==> config.mk <==
export PLATFORM = asap7
export DESIGN_NAME = shared_timer_arbiter
export DESIGN_NICKNAME = d
export VERILOG_FILES = /design/src/rtl/shared_timer_pkg.sv /design/src/rtl/interval_counter.sv /design/src/rtl/shared_timer_arbiter.sv
export SDC_FILE = /design/constraint.sdc
export NUM_CORES = 1
export LEC_CHECK = 0
export ABC_AREA = 1
export BUFFER_PORTS_ARGS = -buffer_cell BUFx4_ASAP7_75t_R
export CAP_MARGIN = 20
export CORE_UTILIZATION = 40
export CORNER = WC
export CTS_CLUSTER_DIAMETER = 10
export DETAILED_ROUTE_END_ITERATION = 8
export PLACE_DENSITY = 0.76
export SYNTH_ARGS = -nofsm -noshare
export SYNTH_HDL_FRONTEND = slang
export SYNTH_SLANG_ARGS = --single-unit
==> constraint.sdc <==
# times in ps, capacitances in fF
create_clock -name clk -period 589 [get_ports clk]
set_input_delay 29.45 -clock clk [delete_from_list [all_inputs] [get_ports clk]]
set_output_delay 29.45 -clock clk [all_outputs]
set_load 1 [all_outputs]
==> src/rtl/shared_timer_pkg.sv <==
// Shared definitions for the shared interval timer arbiter: FSM states and id-width helper.
package shared_timer_pkg;

    typedef enum logic [1:0] {
        IDLE  = 2'd0,
        COUNT = 2'd1,
        DONE  = 2'd2
    } state_t;

    function automatic int id_width(input int n);
        return (n > 1) ? $clog2(n) : 1;
    endfunction

endpackage

==> src/rtl/interval_counter.sv <==
// Up-counter with synchronous clear (priority) and increment-on-enable.
module interval_counter #(
    parameter int NUM_BITS = 4
) (
    input  logic                clk,
    input  logic                reset,
    input  logic                clear,
    input  logic                enable,
    output logic [NUM_BITS-1:0] value
);

    // NOTE: sequential state uses non-blocking assignments so every flop samples pre-edge values.
    always_ff @(posedge clk) begin
        if (reset || clear) begin
            value <= '0;
        end else if (enable) begin
            value <= value + 1'b1;
        end
    end

endmodule

==> src/rtl/shared_timer_arbiter.sv <==
// Round-robin arbiter granting one shared interval counter to NUM_REQ requesters.
// Optional feature: define SHARED_TIMER_ABORT_EN to add the abort input and aborted pulse.
module shared_timer_arbiter
    import shared_timer_pkg::*;
#(
    parameter int  NUM_BITS = 4,
    parameter int  NUM_REQ  = 4,
    localparam int ID_W     = id_width(NUM_REQ)
) (
    input  logic                         clk,
    input  logic                         reset,
`ifdef SHARED_TIMER_ABORT_EN
    input  logic                         abort,
    output logic                         aborted,
`endif
    input  logic [NUM_REQ-1:0]           req,
    input  logic [NUM_REQ*NUM_BITS-1:0]  len,
    output logic [NUM_REQ-1:0]           grant,
    output logic                         busy,
    output logic [NUM_BITS-1:0]          value,
    output logic                         done,
    output logic [ID_W-1:0]              done_id
);

    state_t              state;
    state_t              state_next;
    logic [ID_W-1:0]     last_winner;
    logic [ID_W-1:0]     rr_winner;
    logic [NUM_BITS-1:0] rr_len;
    logic [NUM_BITS-1:0] len_q;
    logic                rr_found;
    int                  rr_dist;
    int                  rr_best;
    logic                cnt_clear;
    logic                cnt_enable;

    // Round-robin: the requester with the smallest positive distance above last_winner wins.
    // NOTE: every variable gets a default before the loop so no latch is inferred.
    always_comb begin
        rr_found  = 1'b0;
        rr_winner = '0;
        rr_len    = '0;
        rr_dist   = 0;
        rr_best   = NUM_REQ + 1;
        for (int i = 0; i < NUM_REQ; i++) begin
            if (req[i]) begin
                rr_dist = (i > int'(last_winner)) ? i - int'(last_winner)
                                                  : i - int'(last_winner) + NUM_REQ;
                if (rr_dist < rr_best) begin
                    rr_best   = rr_dist;
                    rr_found  = 1'b1;
                    rr_winner = ID_W'(i);
                    rr_len    = len[i*NUM_BITS +: NUM_BITS];
                end
            end
        end
    end

    always_ff @(posedge clk) begin
        if (reset) begin
            state <= IDLE;
        end else begin
            state <= state_next;
        end
    end

    always_comb begin
        state_next = state;
        case (state)
            IDLE:  if (rr_found) state_next = COUNT;
            COUNT: begin
`ifdef SHARED_TIMER_ABORT_EN
                if (abort) begin
                    state_next = IDLE;
                end else if (value == len_q) begin
                    state_next = DONE;
                end
`else
                if (value == len_q) begin
                    state_next = DONE;
                end
`endif
            end
            DONE:    state_next = IDLE;
            default: state_next = IDLE;
        endcase
    end

    // Winner and its length are captured at arbitration; later req/len changes are ignored.
    always_ff @(posedge clk) begin
        if (reset) begin
            last_winner <= ID_W'(NUM_REQ - 1);
        end else if (state == IDLE && rr_found) begin
            last_winner <= rr_winner;
        end
    end

    // NOTE: len_q is plain datapath, only read in COUNT after being loaded, so it needs no reset.
    always_ff @(posedge clk) begin
        if (state == IDLE && rr_found) begin
            len_q <= rr_len;
        end
    end

`ifdef SHARED_TIMER_ABORT_EN
    always_ff @(posedge clk) begin
        if (reset) begin
            aborted <= 1'b0;
        end else begin
            aborted <= (state == COUNT) && abort;
        end
    end
`endif

    // Clearing on any exit from COUNT keeps value at 0 in DONE and IDLE.
    assign cnt_clear  = (state_next != COUNT);
    assign cnt_enable = (state == COUNT);

    interval_counter #(
        .NUM_BITS (NUM_BITS)
    ) u_counter (
        .clk    (clk),
        .reset  (reset),
        .clear  (cnt_clear),
        .enable (cnt_enable),
        .value  (value)
    );

    always_comb begin
        grant   = '0;
        busy    = 1'b0;
        done    = 1'b0;
        done_id = '0;
        case (state)
            COUNT: begin
                grant = NUM_REQ'(1) << last_winner;
                busy  = 1'b1;
            end
            DONE: begin
                done    = 1'b1;
                done_id = last_winner;
            end
            default: ;
        endcase
    end

endmodule

# Word level (Yosys, flattened, before mapping)
# Index checks and enable logic that the tools add are counted.
# W data, S select, Z words.
[word_totals] register_bits=12 output_inout_bits=12 word_cells=66
[op_classes] n_addsub=9 n_lt_le_gt_ge=7 eq_ne=4 shifts=1 muxes=38 n_reduce_logical=3
[ops] cell="$mux W32" n=9
[ops] cell="$lt A32 B32 Y1" n=3
[ops] cell="$mux W4" n=9
[ops] cell="$add A3 B4 Y5 const B" n=4
[ops] cell="$mux W2" n=7
[ops] cell="$mux W1" n=12
[ops] cell="$sub A1 B2 Y3 const A" n=2
[ops] cell="$sub A2 B2 Y3 const A" n=2
[ops] cell="$lt A5 B4 Y1 const B" n=1
[ops] cell="$add A4 B1 Y4 const B" n=1
[ops] cell="$eq A4 B4 Y1" n=1
[ops] cell="$gt A2 B2 Y1 const A" n=2
[ops] cell="$pmux W2 S2" n=1
[ops] cell="$shl A1 B2 Y4 const A" n=1
[ops] cell="$eq A2 B1 Y1 const B" n=1
[ops] cell="$eq A2 B2 Y1 const B" n=1
[ops] cell="$gt A1 B2 Y1 const A" n=1
[ops] cell="$logic_not A2 Y1" n=1
[ops] cell="$ne A2 B1 Y1 const B" n=1
[ops] cell="$logic_and A1 B1 Y1" n=1
[ops] cell="$logic_or A1 B1 Y1" n=1

# Depth between registers and ports, before layout
# Gate-level depths: netlist (run 1).
[logic_depth] word_depth=18 mapped_depth=9

# Modules after synthesis
# A second synthesis (run 1) with hierarchy kept.
[hier_totals] cells_unflattened=137 hier_area_um2=15.353
[by_module_without_submodules] module="shared_timer_arbiter" instances=1 cells_per_inst=113 area_per_inst_um2=12.247 seq_area_each_um2=2.333
[by_module_without_submodules] module="interval_counter" instances=1 cells_per_inst=24 area_per_inst_um2=3.106 seq_area_each_um2=1.166

# Least setup slack after synthesis (run 1)
# No wires, ideal clock.
[synth_timing] path_type="register to register" from="register last_winner[1]" to="register last_winner[0]" setup_time_ps=29.7 arrival_ps=345.7 slack_ps=213.6 path_stages_with_launch=10 path_cell_list="DFFHQNx1 BUFx12f INVx3 NAND2x1 INVx1 AOI21x1 INVx1 AOI21x1 OAI21x1 NAND2x2"
[synth_via] elab_chain_cells=15 word_cells_on_any_way=39 cone_classes="add/sub (8); order compare (7); mux (23); reduce/logical (1)"
[synth_rtl] item="start, declared" line_no="shared_timer_arbiter.sv:27" rtl="logic [ID_W-1:0] last_winner;"
[synth_rtl] item="start signal, assigned" line_no="shared_timer_arbiter.sv:92" rtl="last_winner <= ID_W'(NUM_REQ - 1);"
[synth_rtl] item="start signal, assigned" line_no="shared_timer_arbiter.sv:94" rtl="last_winner <= rr_winner;"
[synth_rtl] item="$sub A1 B2 Y3" line_no="shared_timer_arbiter.sv:48" rtl=": i - int'(last_winner) + NUM_REQ;"
[synth_rtl] item="$add A3 B4 Y5" line_no="shared_timer_arbiter.sv:48"
[synth_rtl] item="$lt A5 B4 Y1" line_no="shared_timer_arbiter.sv:49" rtl="if (rr_dist < rr_best) begin"
[synth_rtl] item="$mux W32" line_no="shared_timer_arbiter.sv:49"
[synth_rtl] item="$mux W32" line_no="shared_timer_arbiter.sv:46" rtl="if (req[i]) begin"
[synth_rtl] item="$lt A32 B32 Y1" line_no="shared_timer_arbiter.sv:49"
[synth_rtl] item="$mux W32" line_no="shared_timer_arbiter.sv:49"
[synth_rtl] item="$mux W32" line_no="shared_timer_arbiter.sv:46"
[synth_rtl] item="$lt A32 B32 Y1" line_no="shared_timer_arbiter.sv:49"
[synth_rtl] item="$mux W32" line_no="shared_timer_arbiter.sv:49"
[synth_rtl] item="$mux W32" line_no="shared_timer_arbiter.sv:46"
[synth_rtl] item="$lt A32 B32 Y1" line_no="shared_timer_arbiter.sv:49"
[synth_rtl] item="$mux W1" line_no="shared_timer_arbiter.sv:49"
[synth_rtl] item="$mux W1" line_no="shared_timer_arbiter.sv:46"
[synth_rtl] item="$logic_and A1 B1 Y1" line_no="shared_timer_arbiter.sv:93" rtl="end else if (state == IDLE && rr_found) begin"
# Parallel ways exist; a longest one is shown, timed or not.
# A chain may end at the register's enable or synchronous reset.

# Worst setup path in the final report (run 1)
# Ends and elaborated chain as after synthesis.

==> run summary, run 1 <==
The remaining number of nets flagged by the antenna check after routing came out at 0. In the post-synthesis netlist, the cell with the most instances is NAND2x1. The via count came out at between 1,000 and 1,500.

The number of standard-cell rows in the floorplan is 23. The die width is 8.360 µm. Each instance of the synthesized netlist takes up on average 0.1164 µm². The startpoint identified for the worst hold timing path is len[13].

The number of failing setup endpoints in the final timing report came out at 0. The largest net degree at the start of global routing came out at 10. TritonCTS created 3 clock buffers. The number of max-cap violations is 0. By startpoint and endpoint, the worst setup path is classified as reg2reg. Ranked by total cell area, the synthesized netlist is headed by DFFHQNx1 22%, NAND2x1 13%, AOI21x1 12%. The wire length of the first global-routing pass came out at 505 µm. The final number of hold-violating endpoints is 0. The worst clock skew is 3.858 ps. The number of unique standard cell types used by synthesis is 22.

The overall die height came out at roughly 8.4 µm. The number of cells on the worst hold path is 3. The number of non-filler instances in the completed layout is 215. The layout-stage area growth over the synthesis result came out at 24.32%. The yosys synthesis warning count is 1. For this run, design rule violations remaining after detail routing come to 0. The weighted congestion at the end of routability-driven global placement came out at 0.4704. Of all nets on the critical path, the largest fanout is 8. The initial detailed-routing violation count came out at 12.

Setup repair after global routing left no endpoint under its margin. The aggregate global-route resource usage is 5.668%. The net count of the finished layout is 193.

The largest voltage drop on the vdd net is 1.311 mV. The run finished with clean final reports. The detailed placer's ending HPWL is between 200 and 300 µm.

The fraction of the cycle the final worst path needs is approximately 73%. STA puts the critical path data required time at 633 ps. The first-pass detailed-route iteration total is 4. The synthesized area is 16.18 µm².

Including well taps, the total number of placed cells is between 200 and 250. The initial standard-cell utilization of the core came out at between 40 and 50%. The worst setup path is launched from a flip-flop. Wires add up to 289 µm. The clock tree from TritonCTS is done. The number of primary I/O pins is 34. The worst hold path terminates at len_q[1].

The number of input and output port buffers inserted came out at 33. Cells with a size suffix above 1 make up 39.64% of the layout. For the pin with the worst max-slew slack, the measured transition is 129.5 ps. For this design, the CTS-stage hold fixing added 0 buffers. The register-to-register path setup slack came out at 156 ps. The critical register-to-register path endpoint is last_winner[0].

The part of the Yosys area used for sequential elements came out at 21.62%. Sorting the synthesized cells by how often they occur yields 24 x NAND2x1, 16 x AOI21x1, 15 x INVx1. The number of max-slew violations in the final report is 0. The number of antenna diodes in the final layout is 0. At the worst endpoint, the arrival time is 477 ps.

The post-synth net total is ~160. The buffer count from post-CTS setup fixing came out at 0. The per-cell via count in the routed design came out at 5.372. The final sum of negative setup slack came out at 0 ps. The worst pin sits at a relative slew slack of between 50% and 60%. The clock latency on the worst-skew pair came out at 60 ps. The root buffer cell chosen for the clock tree is BUFx2. Summed over all instances, the cell type with the most area after synthesis is DFFHQNx1.

The peak clock frequency supported by timing came out at 2.312 GHz. The static leakage is 246.8 nW. The detail-routed net length per standard cell is 1.344 µm. The total area inside the core boundary comes to 39.23 µm². The class of the most critical hold timing path is in2reg. No sink is reached through more buffers than the 2 on the longest clock path. The minimum clock period came out at 432.5 ps. The worst register-to-register path begins at last_winner[1].

The synthesized instance count came out at 139. In this run the biggest area consumer among cell types represents 21.62% of the synthesized area. Clock-pin slew was measured on the worst setup and hold paths at between 30 and 40 ps. The depth of the CTS H-tree came out at 1. Counting cells, the worst reg-to-reg path comes to 8. STA classifies the critical path endpoint as a flip-flop. The synthesized flop and latch total is 12. The aggregate global routing overflow is 0. The async set-reset flop share out of synthesis is 0%.

The number of clock sinks is 12. The number of global-route vias before repair came out at approximately 1,300. The floorplan step defined a die boundary enclosing 69.89 µm². The power density relative to cell area is 3777 nW/µm². Among all flip-flop cells after synthesis, the most frequent one is DFFHQNx1.

The number of gates given a new drive strength after cts came out at 0.
[layout by cell type, fill, tap and decap left out]
master / n
AND2x2: 12
AND3x1: 10
AOI21x1: 16
BUFx2: 3
BUFx4: 33
DFFHQNx1: 12
INVx1: 15
INVx2: 1
INVx3: 2
INVx8: 1
NAND2x1: 24
NAND2x2: 2
NAND3x1: 1
NOR2x1: 10
NOR2x2: 2
OA21x2: 4
OAI21x1: 12
OAI22x1: 1
OR4x1: 1
XNOR2x2: 4
XOR2x2: 3
[layout make-up]
cell class | count | area [µm²]
fill | 232 | 19.11
multi-input combinational | 102 | 10.69
sequential | 12 | 3.499
timing repair buffer | 33 | 3.368
tap | 46 | 1.341
inverter | 19 | 1.006
clock buffer | 3 | 0.2187
[state kept, by name (all words and copies together), names as in the netlist]
name	count
state	2
len_q	4
u_counter.value	4
last_winner	2
[worst max-delay path: stages, from the launching register on]
cell,delay (ps)
DFFHQNx1,133
INVx3,43
NAND2x1,53
INVx1,27
AOI21x1,28
INVx1,21
AOI21x1,54
OAI21x1,36
NAND2x2,20
[how the worst max path moves through the flow]
stage,startpoint,end,slack [ps],depth (start not counted)
2_1_floorplan,last_winner[1],last_winner[0],214,9
3_3_place_gp,last_winner[1],last_winner[1],165,8
3_5_place_dp,last_winner[1],last_winner[0],153,8
4_1_cts,last_winner[1],last_winner[0],155,8
5_1_grt,last_winner[1],last_winner[0],135,8
6_report,last_winner[1],last_winner[0],156,8
[metal layers]
layer / GRT usage (%) / vias to the layer above / wire length, µm
M6: 0 / 0 / 0
M5: 3.050 / 0 / 18
M1: - / 499 / -
M4: 1.815 / 22 / 19
M7: 0 / - / 0
M2: 11.20 / 582 / 105
M3: 11.67 / 52 / 145
[power by group]
group	switching (mW)	leakage, nW	total (mW)	internal (mW)
logic	0.0192	209	0.0379	0.0184
clock network	0.00569	2.83	0.00977	0.00408
registers	0.00374	34.9	0.0284	0.0246
total	0.0286	247	0.0760	0.0471
[per-stage QoR]
| step | util (%) | cell area, µm² | hold WS [ps] | setup slack (ps) | total power, mW |
|---|---|---|---|---|---|
| 6_report | 51.28 | 20.12 | 14.51 | 156.5 | 0.07598 |
| 5_1_grt | 51.28 | 20.12 | 12.36 | 134.7 | 0.07934 |
| 2_1_floorplan | - | 16.18 | 43.61 | 213.6 | 0.06210 |
| 4_1_cts | 51.28 | 20.12 | 15.48 | 154.9 | 0.07641 |
| 3_3_place_gp | 50.72 | 19.90 | 84.55 | 164.9 | 0.06672 |
| 3_5_place_dp | 50.72 | 19.90 | 84.25 | 153.4 | 0.06725 |
[cell families (layout without fill, tap and decap cells)]
| kind of cell | count (synthesis) | count (layout) | share of synthesized area [%] |
|---|---|---|---|
| flip-flops | 12 | 12 | 21.62 |
| AND/OR/NAND/NOR | 62 | 62 | 35.50 |
| buffers and inverters | 25 | 55 | 12.34 |
| XOR/XNOR | 7 | 7 | 6.937 |
| AO/OA/AOI/OAI | 33 | 33 | 23.60 |
(Power assumes the default switching activity.)
==> run 2, diff against run 1 <==
==> constraint.sdc (replaced) <==
# times in ps, capacitances in fF
create_clock -name clk -period 400 [get_ports clk]
set_input_delay 20 -clock clk [delete_from_list [all_inputs] [get_ports clk]]
set_output_delay 20 -clock clk [all_outputs]
set_load 1 [all_outputs]
==> run 2 against run 1 <==
Compared with the run above: clock-buffer cell count stayed put; sequential power is 42% higher; register-to-register slack worse by 150 ps; fmax is 10% higher; sequential share of layout area is 0.82 points lower; wire length is 1.0% higher; worst setup slack worse by 150 ps; critical endpoint unchanged; utilization is 2.5 points higher; sequential cell count stayed put.
==> run summary, run 2 (synthesis results as in run 1) <==
The tightest hold path in the finished design has a slack of 7.906 ps. The fraction of final layout cells sized beyond drive strength 1 is 44.94%. The number of max-slew violations in the final report is 0. On the critical path the largest part of the delay comes from compound AO/OA/AOI/OAI gates. The clock root buffer is BUFx2. The number of primary I/O pins came out at 34. The largest voltage drop on the vdd net came out at roughly 2.1 mV. The largest stage delay on the critical path is 115 ps. The antenna diode instance count came out at 0.

The most numerous cell on the critical path is OAI21x1. The share of power burned in the clock network came out at 12.2%. The clock latency on the worst-skew pair came out at 58 ps. The final critical path takes up slightly below 100% of the cycle. The top cell types in the final layout, fill and taps aside, are 33 x BUFx4, 22 x NAND2x1, 16 x AOI21x1. The total core area is 39.23 µm². The peak clock frequency supported by timing is 2.547 GHz.

The worst clock skew came out at 3.580 ps. The die width came out at 8.360 µm. The switching power total is roughly 0.044 mW.

Summing internal, switching and leakage power gives about 0.12 mW. The remaining number of nets flagged by the antenna check after routing is 0. The number of global-route vias before repair came to 1,222. The maximum root-to-sink buffer count came out at 2. The detailed placer's ending HPWL came out at about 250 µm. The power density relative to cell area is 5566 nW/µm². Across every metal layer, demand over resource in global routing totals around 5.5%.

The highest fanout seen on the critical path came out at 6. The design internal power came out at 0.07284 mW. The final sum of negative setup slack came out at 0 ps. The final routed wirelength across all metal layers is 292 µm.

STA puts the critical path data required time at 442 ps. The power share of the sequential group is 34.2%. The number of clock sinks came out at 12. The largest registers in the layout are len_q (4), u_counter.value (4). The run finished with clean final reports. The transition time at the pin with the least slew margin came out at 111.5 ps. The number of buffers created by CTS is 3. The floorplan has 23 rows.

The weighted congestion at the end of routability-driven global placement is between 0.4 and 0.5. STA classifies the critical path endpoint as a flip-flop. The layout-stage area growth over the synthesis result is 30.45%. The buffering stage count on the worst path with inverters included came out at 1. TritonCTS built the clock tree. The final number of hold-violating endpoints came out at 0. The count of buffers added on input and output ports is 33. The worst path arrival time is 435 ps. Traced cell by cell, the critical path runs through BUFx6f -> AND2x4 -> OAI21x1 -> OAI21x1 -> AND2x2 -> AOI21x1 -> OAI21x1 -> NAND2x2.

The via count came out at 1,204. Across the run, the number of max-cap violations was 0. The minimum clock period is 392.6 ps. The path class of the tightest hold or removal check is in2reg.

The first-pass detailed-route iteration total came out at 2. Setup repair after global routing could not meet its margin everywhere. The number of remaining DRC errors came out at 0. The total of fill cells in the finished design came out at around 210. The launching element type of the critical path is a flip-flop. In this run, the combinational gates consume 53.6% of the power. By startpoint and endpoint, the worst setup path is classified as reg2reg. Clock-pin slew was measured on the worst setup and hold paths at roughly 32 ps. The number of nets at the end of the flow came out at 202. The wire length of the first global-routing pass is 500 µm. The area of the die is ~70 µm². The worst max-slew margin expressed relative to the limit is 65.16%. The static leakage came out at between 200 and 300 nW. The overall die height came out at ~8.4 µm. The aggregate global routing overflow came out at 0. The per-cell via count in the routed design is 5.375.

Setup violations remaining at the end of the flow were counted as 0. The commonest non-fill, non-tap cell in the layout is BUFx4. On the critical path, the stage with the largest delay is an instance of DFFHQNx1. The detail-routed net length per standard cell is 1.304 µm. In this run switching power makes up 37.79% of total power. In this run the number of H-tree levels came out at 1. Entering global routing, the biggest net connects 10 pins. Once the floorplan was initialized, standard cells occupied 41.25% of the core.

The initial detailed-routing violation count is 13.
## run 2: cell types whose count changed in the layout (fill, tap and decap cells not counted)
cell,change
NOR2x1,-1
AND2x2,-1
NAND2x1,-2
BUFx2,+7
BUFx3,+1
INVx1,-1
AND2x4,+1
BUFx6f,+1
INVx2,+1
NOR2x2,+1
NAND2x2,+2
## run 2: layout make-up
class	instances	area (µm²)	share of cell area, %
clock buffers	3	0.2187	1.036
repair buffers	42	4.112	19.48
flip-flops and latches	12	3.499	16.57
inverters	19	1.021	4.834
well taps	46	1.341	6.354
multi-input cells	102	10.92	51.73
## run 2: final timing paths
check	to	cells past startpoint	slack, ps	startpoint
max reg2reg	last_winner[0]	8	7	last_winner[1]
min	len_q[1]	3	8	len[13]
min reg2reg	len_q[1]	2	103	len_q[1]
max	last_winner[0]	8	7	last_winner[1]
## run 2: timing repair
action,CTS,global route
setup buffers,0,4
gates resized for setup,1,4
endpoints found under the setup margin,4,6
pin swaps,0,5
hold buffers,0,1
endpoints found under the hold margin,0,1
## run 2: per-stage QoR
stage	cell area [µm²]	worst slack (ps)	instances	utilization, %
after global placement	20.28	3.337	216	51.69
final	21.11	7.433	224	53.81
after detailed placement	20.28	-8.237	216	51.69
after floorplan	16.18	24.59	139	-
after global routing	21.11	-10.23	224	53.81
after CTS	20.56	0.5183	219	52.40
## run 2: routing by layer
layer | GRT usage [%] | up-vias | wire, µm
M2 | 11.51 | 615 | 110
M5 | 2.351 | 0 | 20
M7 | 0 | - | 0
M1 | - | 517 | -
M3 | 11.49 | 50 | 145
M6 | 0 | 0 | 0
M4 | 1.149 | 22 | 15
## run 2: worst min-delay path: cells and delay by family
kind / cells / cell delay (ps)
AND/OR/NAND/NOR: 1 / 20
buffers and inverters: 1 / 34
AO/OA/AOI/OAI: 1 / 16
## run 2: power groups by stage
stage	Combinational, mW	Sequential (mW)	Clock, mW
6_report	0.0629	0.0402	0.0144
5_1_grt	0.0663	0.0405	0.0156
3_5_place_dp	0.0598	0.0414	0
3_3_place_gp	0.0590	0.0413	0
4_1_cts	0.0605	0.0402	0.0147
2_1_floorplan	0.0509	0.0404	0
==> run 3, diff against run 2 <==
==> constraint.sdc (replaced) <==
# times in ps, capacitances in fF
create_clock -name clk -period 490 [get_ports clk]
set_input_delay 24.5 -clock clk [delete_from_list [all_inputs] [get_ports clk]]
set_output_delay 24.5 -clock clk [all_outputs]
set_load 1 [all_outputs]
==> run 3 against run 2 <==
Compared with the run above: combinational power decreased by 28%; global-route usage increased by 0.12 points; worst setup slack better by 52 ps; largest power group unchanged; cell count is 3.6% lower; highest routed layer unchanged; wire length shrank 2.7%; clock-buffer cell count up 1; register-to-register slack better by 52 ps.
==> run summary, run 3 (synthesis results as in run 1) <==
The worst path arrival time came out at 475 ps. STA classifies the critical path endpoint as a flip-flop. The remaining number of nets flagged by the antenna check after routing came out at 0.

The clock latency on the worst-skew pair is 61 ps. Global routing finished with a remaining overflow of 0. After the last flow step, the layout net total stands at ~190.

The number of global-route vias before repair is 1,234. Max-cap violations in this run came to 0. The flow ran to the end, and the final reports show no timing, DRC or antenna violations.

The minimum clock period is between 400 and 500 ps. Based on the critical path, the design can be clocked at up to 2.321 GHz. The detailed placer's ending HPWL is 257.5 µm. The commonest non-fill, non-tap cell in the layout is BUFx4. The final total power came out at 0.09483 mW. The final sum of negative setup slack is 0 ps. The number of gates given a new drive strength after cts came out at 0.

By startpoint and endpoint, the worst setup path is classified as reg2reg. The power density relative to cell area came out at 4686 nW/µm². The highest fanout seen on the critical path is 8. In this run the number of H-tree levels came out at 1. The total area inside the core boundary comes to a little under 40 µm². The area of the die came out at approximately 70 µm². The aggregate global-route resource usage is between 5 and 6%. The fraction of the cycle the final worst path needs is between 80 and 90%. The buffer count from post-CTS setup fixing came out at 0. CTS saw 12 sinks. The number of antenna diodes in the final layout is 0. The largest voltage drop on the vdd net is 1.613 mV.

The weighted congestion at the end of routability-driven global placement came out at 0.4710. The number of input and output port buffers inserted is 33. The worst max-slew margin expressed relative to the limit is 60.03%. The static leakage is 248.7 nW. Dividing the detail-routed via count by the number of cells gives 5.347. The number of standard-cell rows in the floorplan is 23. The die width is 8.360 µm. The first routing iteration left 22 violations.

The class of the most critical hold timing path is in2reg. The worst setup path is launched from a flip-flop. The initial standard-cell utilization of the core is a little over 40%. The clock tree from TritonCTS is done. The maximum root-to-sink buffer count came out at 2.

The largest registers in the layout are len_q (4), u_counter.value (4). Data on the critical path is required at its endpoint by about 530 ps. The fraction of final layout cells sized beyond drive strength 1 is 40.00%.

The worst clock skew is 4.953 ps. The detail-routed net length per standard cell came out at 1.315 µm. The final routed wirelength across all metal layers is 284 µm. Setup violations remaining at the end of the flow were counted as 0. The number of hold-repair buffers added at the cts stage is 0.

In the layout the commonest cells are 33 x BUFx4, 24 x NAND2x1, 16 x AOI21x1. Setup repair after global routing left no endpoint under its margin. Measured along the y axis, the die boundary spans 8.360 µm.

The largest net degree at the start of global routing came out at 10. The tree is rooted in a BUFx2. The transition time at the pin with the least slew margin came out at 127.9 ps. The number of max-slew violations in the final report is 0. The final number of hold-violating endpoints came out at 0. Across all layers, the routed design uses 1,155 vias.

The number of primary I/O pins is 34. The total of fill cells in the finished design came out at roughly 230. The clock slew seen by the registers of the worst setup and hold paths came out at approximately 36 ps. The layout-stage area growth over the synthesis result is 25.04%. In the routed design, unresolved DRC markers number 0. The first-pass detailed-route iteration total is 2. The number of clock buffers added by TritonCTS is 3.

The wire length of the first global-routing pass came out at 498 µm.
==> run 3: report_power, final <==
group / switching [mW] / leakage (nW) / internal, mW / total (mW)
combinational: 0.0231 / 209 / 0.0222 / 0.0455
clock: 0.00759 / 4.71 / 0.00777 / 0.0154
sequential: 0.00446 / 34.9 / 0.0295 / 0.0340
==> run 3: area by class of cell <==
| type | instances | area, µm² | area share, % |
|---|---|---|---|
| well taps | 46 | 1.341 | 6.628 |
| repair buffers | 33 | 3.368 | 16.64 |
| clock buffers | 4 | 0.3353 | 1.657 |
| flip-flops and latches | 12 | 3.499 | 17.29 |
| multi-input cells | 102 | 10.69 | 52.81 |
| inverters | 19 | 1.006 | 4.971 |
==> run 3: worst paths after layout <==
kind	startpoint	endpoint	slack, ps	cells after the start
hold / removal	len[14]	len_q[2]	7	3
setup / recovery	last_winner[1]	last_winner[0]	59	8
setup reg to reg	last_winner[1]	last_winner[0]	59	8
hold reg to reg	len_q[3]	len_q[3]	102	2
==> run 3: critical path, cell delays in order, from the launching register on <==
cell and delay (ps):
DFFHQNx1 133, INVx3 42, NAND2x1 53, INVx1 27, AOI21x1 28, INVx1 21
AOI21x1 53, OAI21x1 35, NAND2x2 20
==> run 3: per-layer routing <==
metal	global-route usage (%)	wire (µm)
M3	11.77	144
M4	2.117	17
M5	2.097	16
M2	11.12	106
M6	0	0
M7	0	0
==> run 3: metrics by stage <==
stage | cells | util [%] | cell area (µm²) | setup WS, ps | hold WS [ps]
3_3_place_gp | 212 | 50.72 | 19.90 | 65.57 | 79.60
4_1_cts | 216 | 51.58 | 20.24 | 56.32 | 6.601
3_5_place_dp | 212 | 50.72 | 19.90 | 54.81 | 79.69
2_1_floorplan | 139 | - | 16.18 | 114.6 | 38.66
6_report | 216 | 51.58 | 20.24 | 59.19 | 6.730
5_1_grt | 216 | 51.58 | 20.24 | 32.11 | 3.993
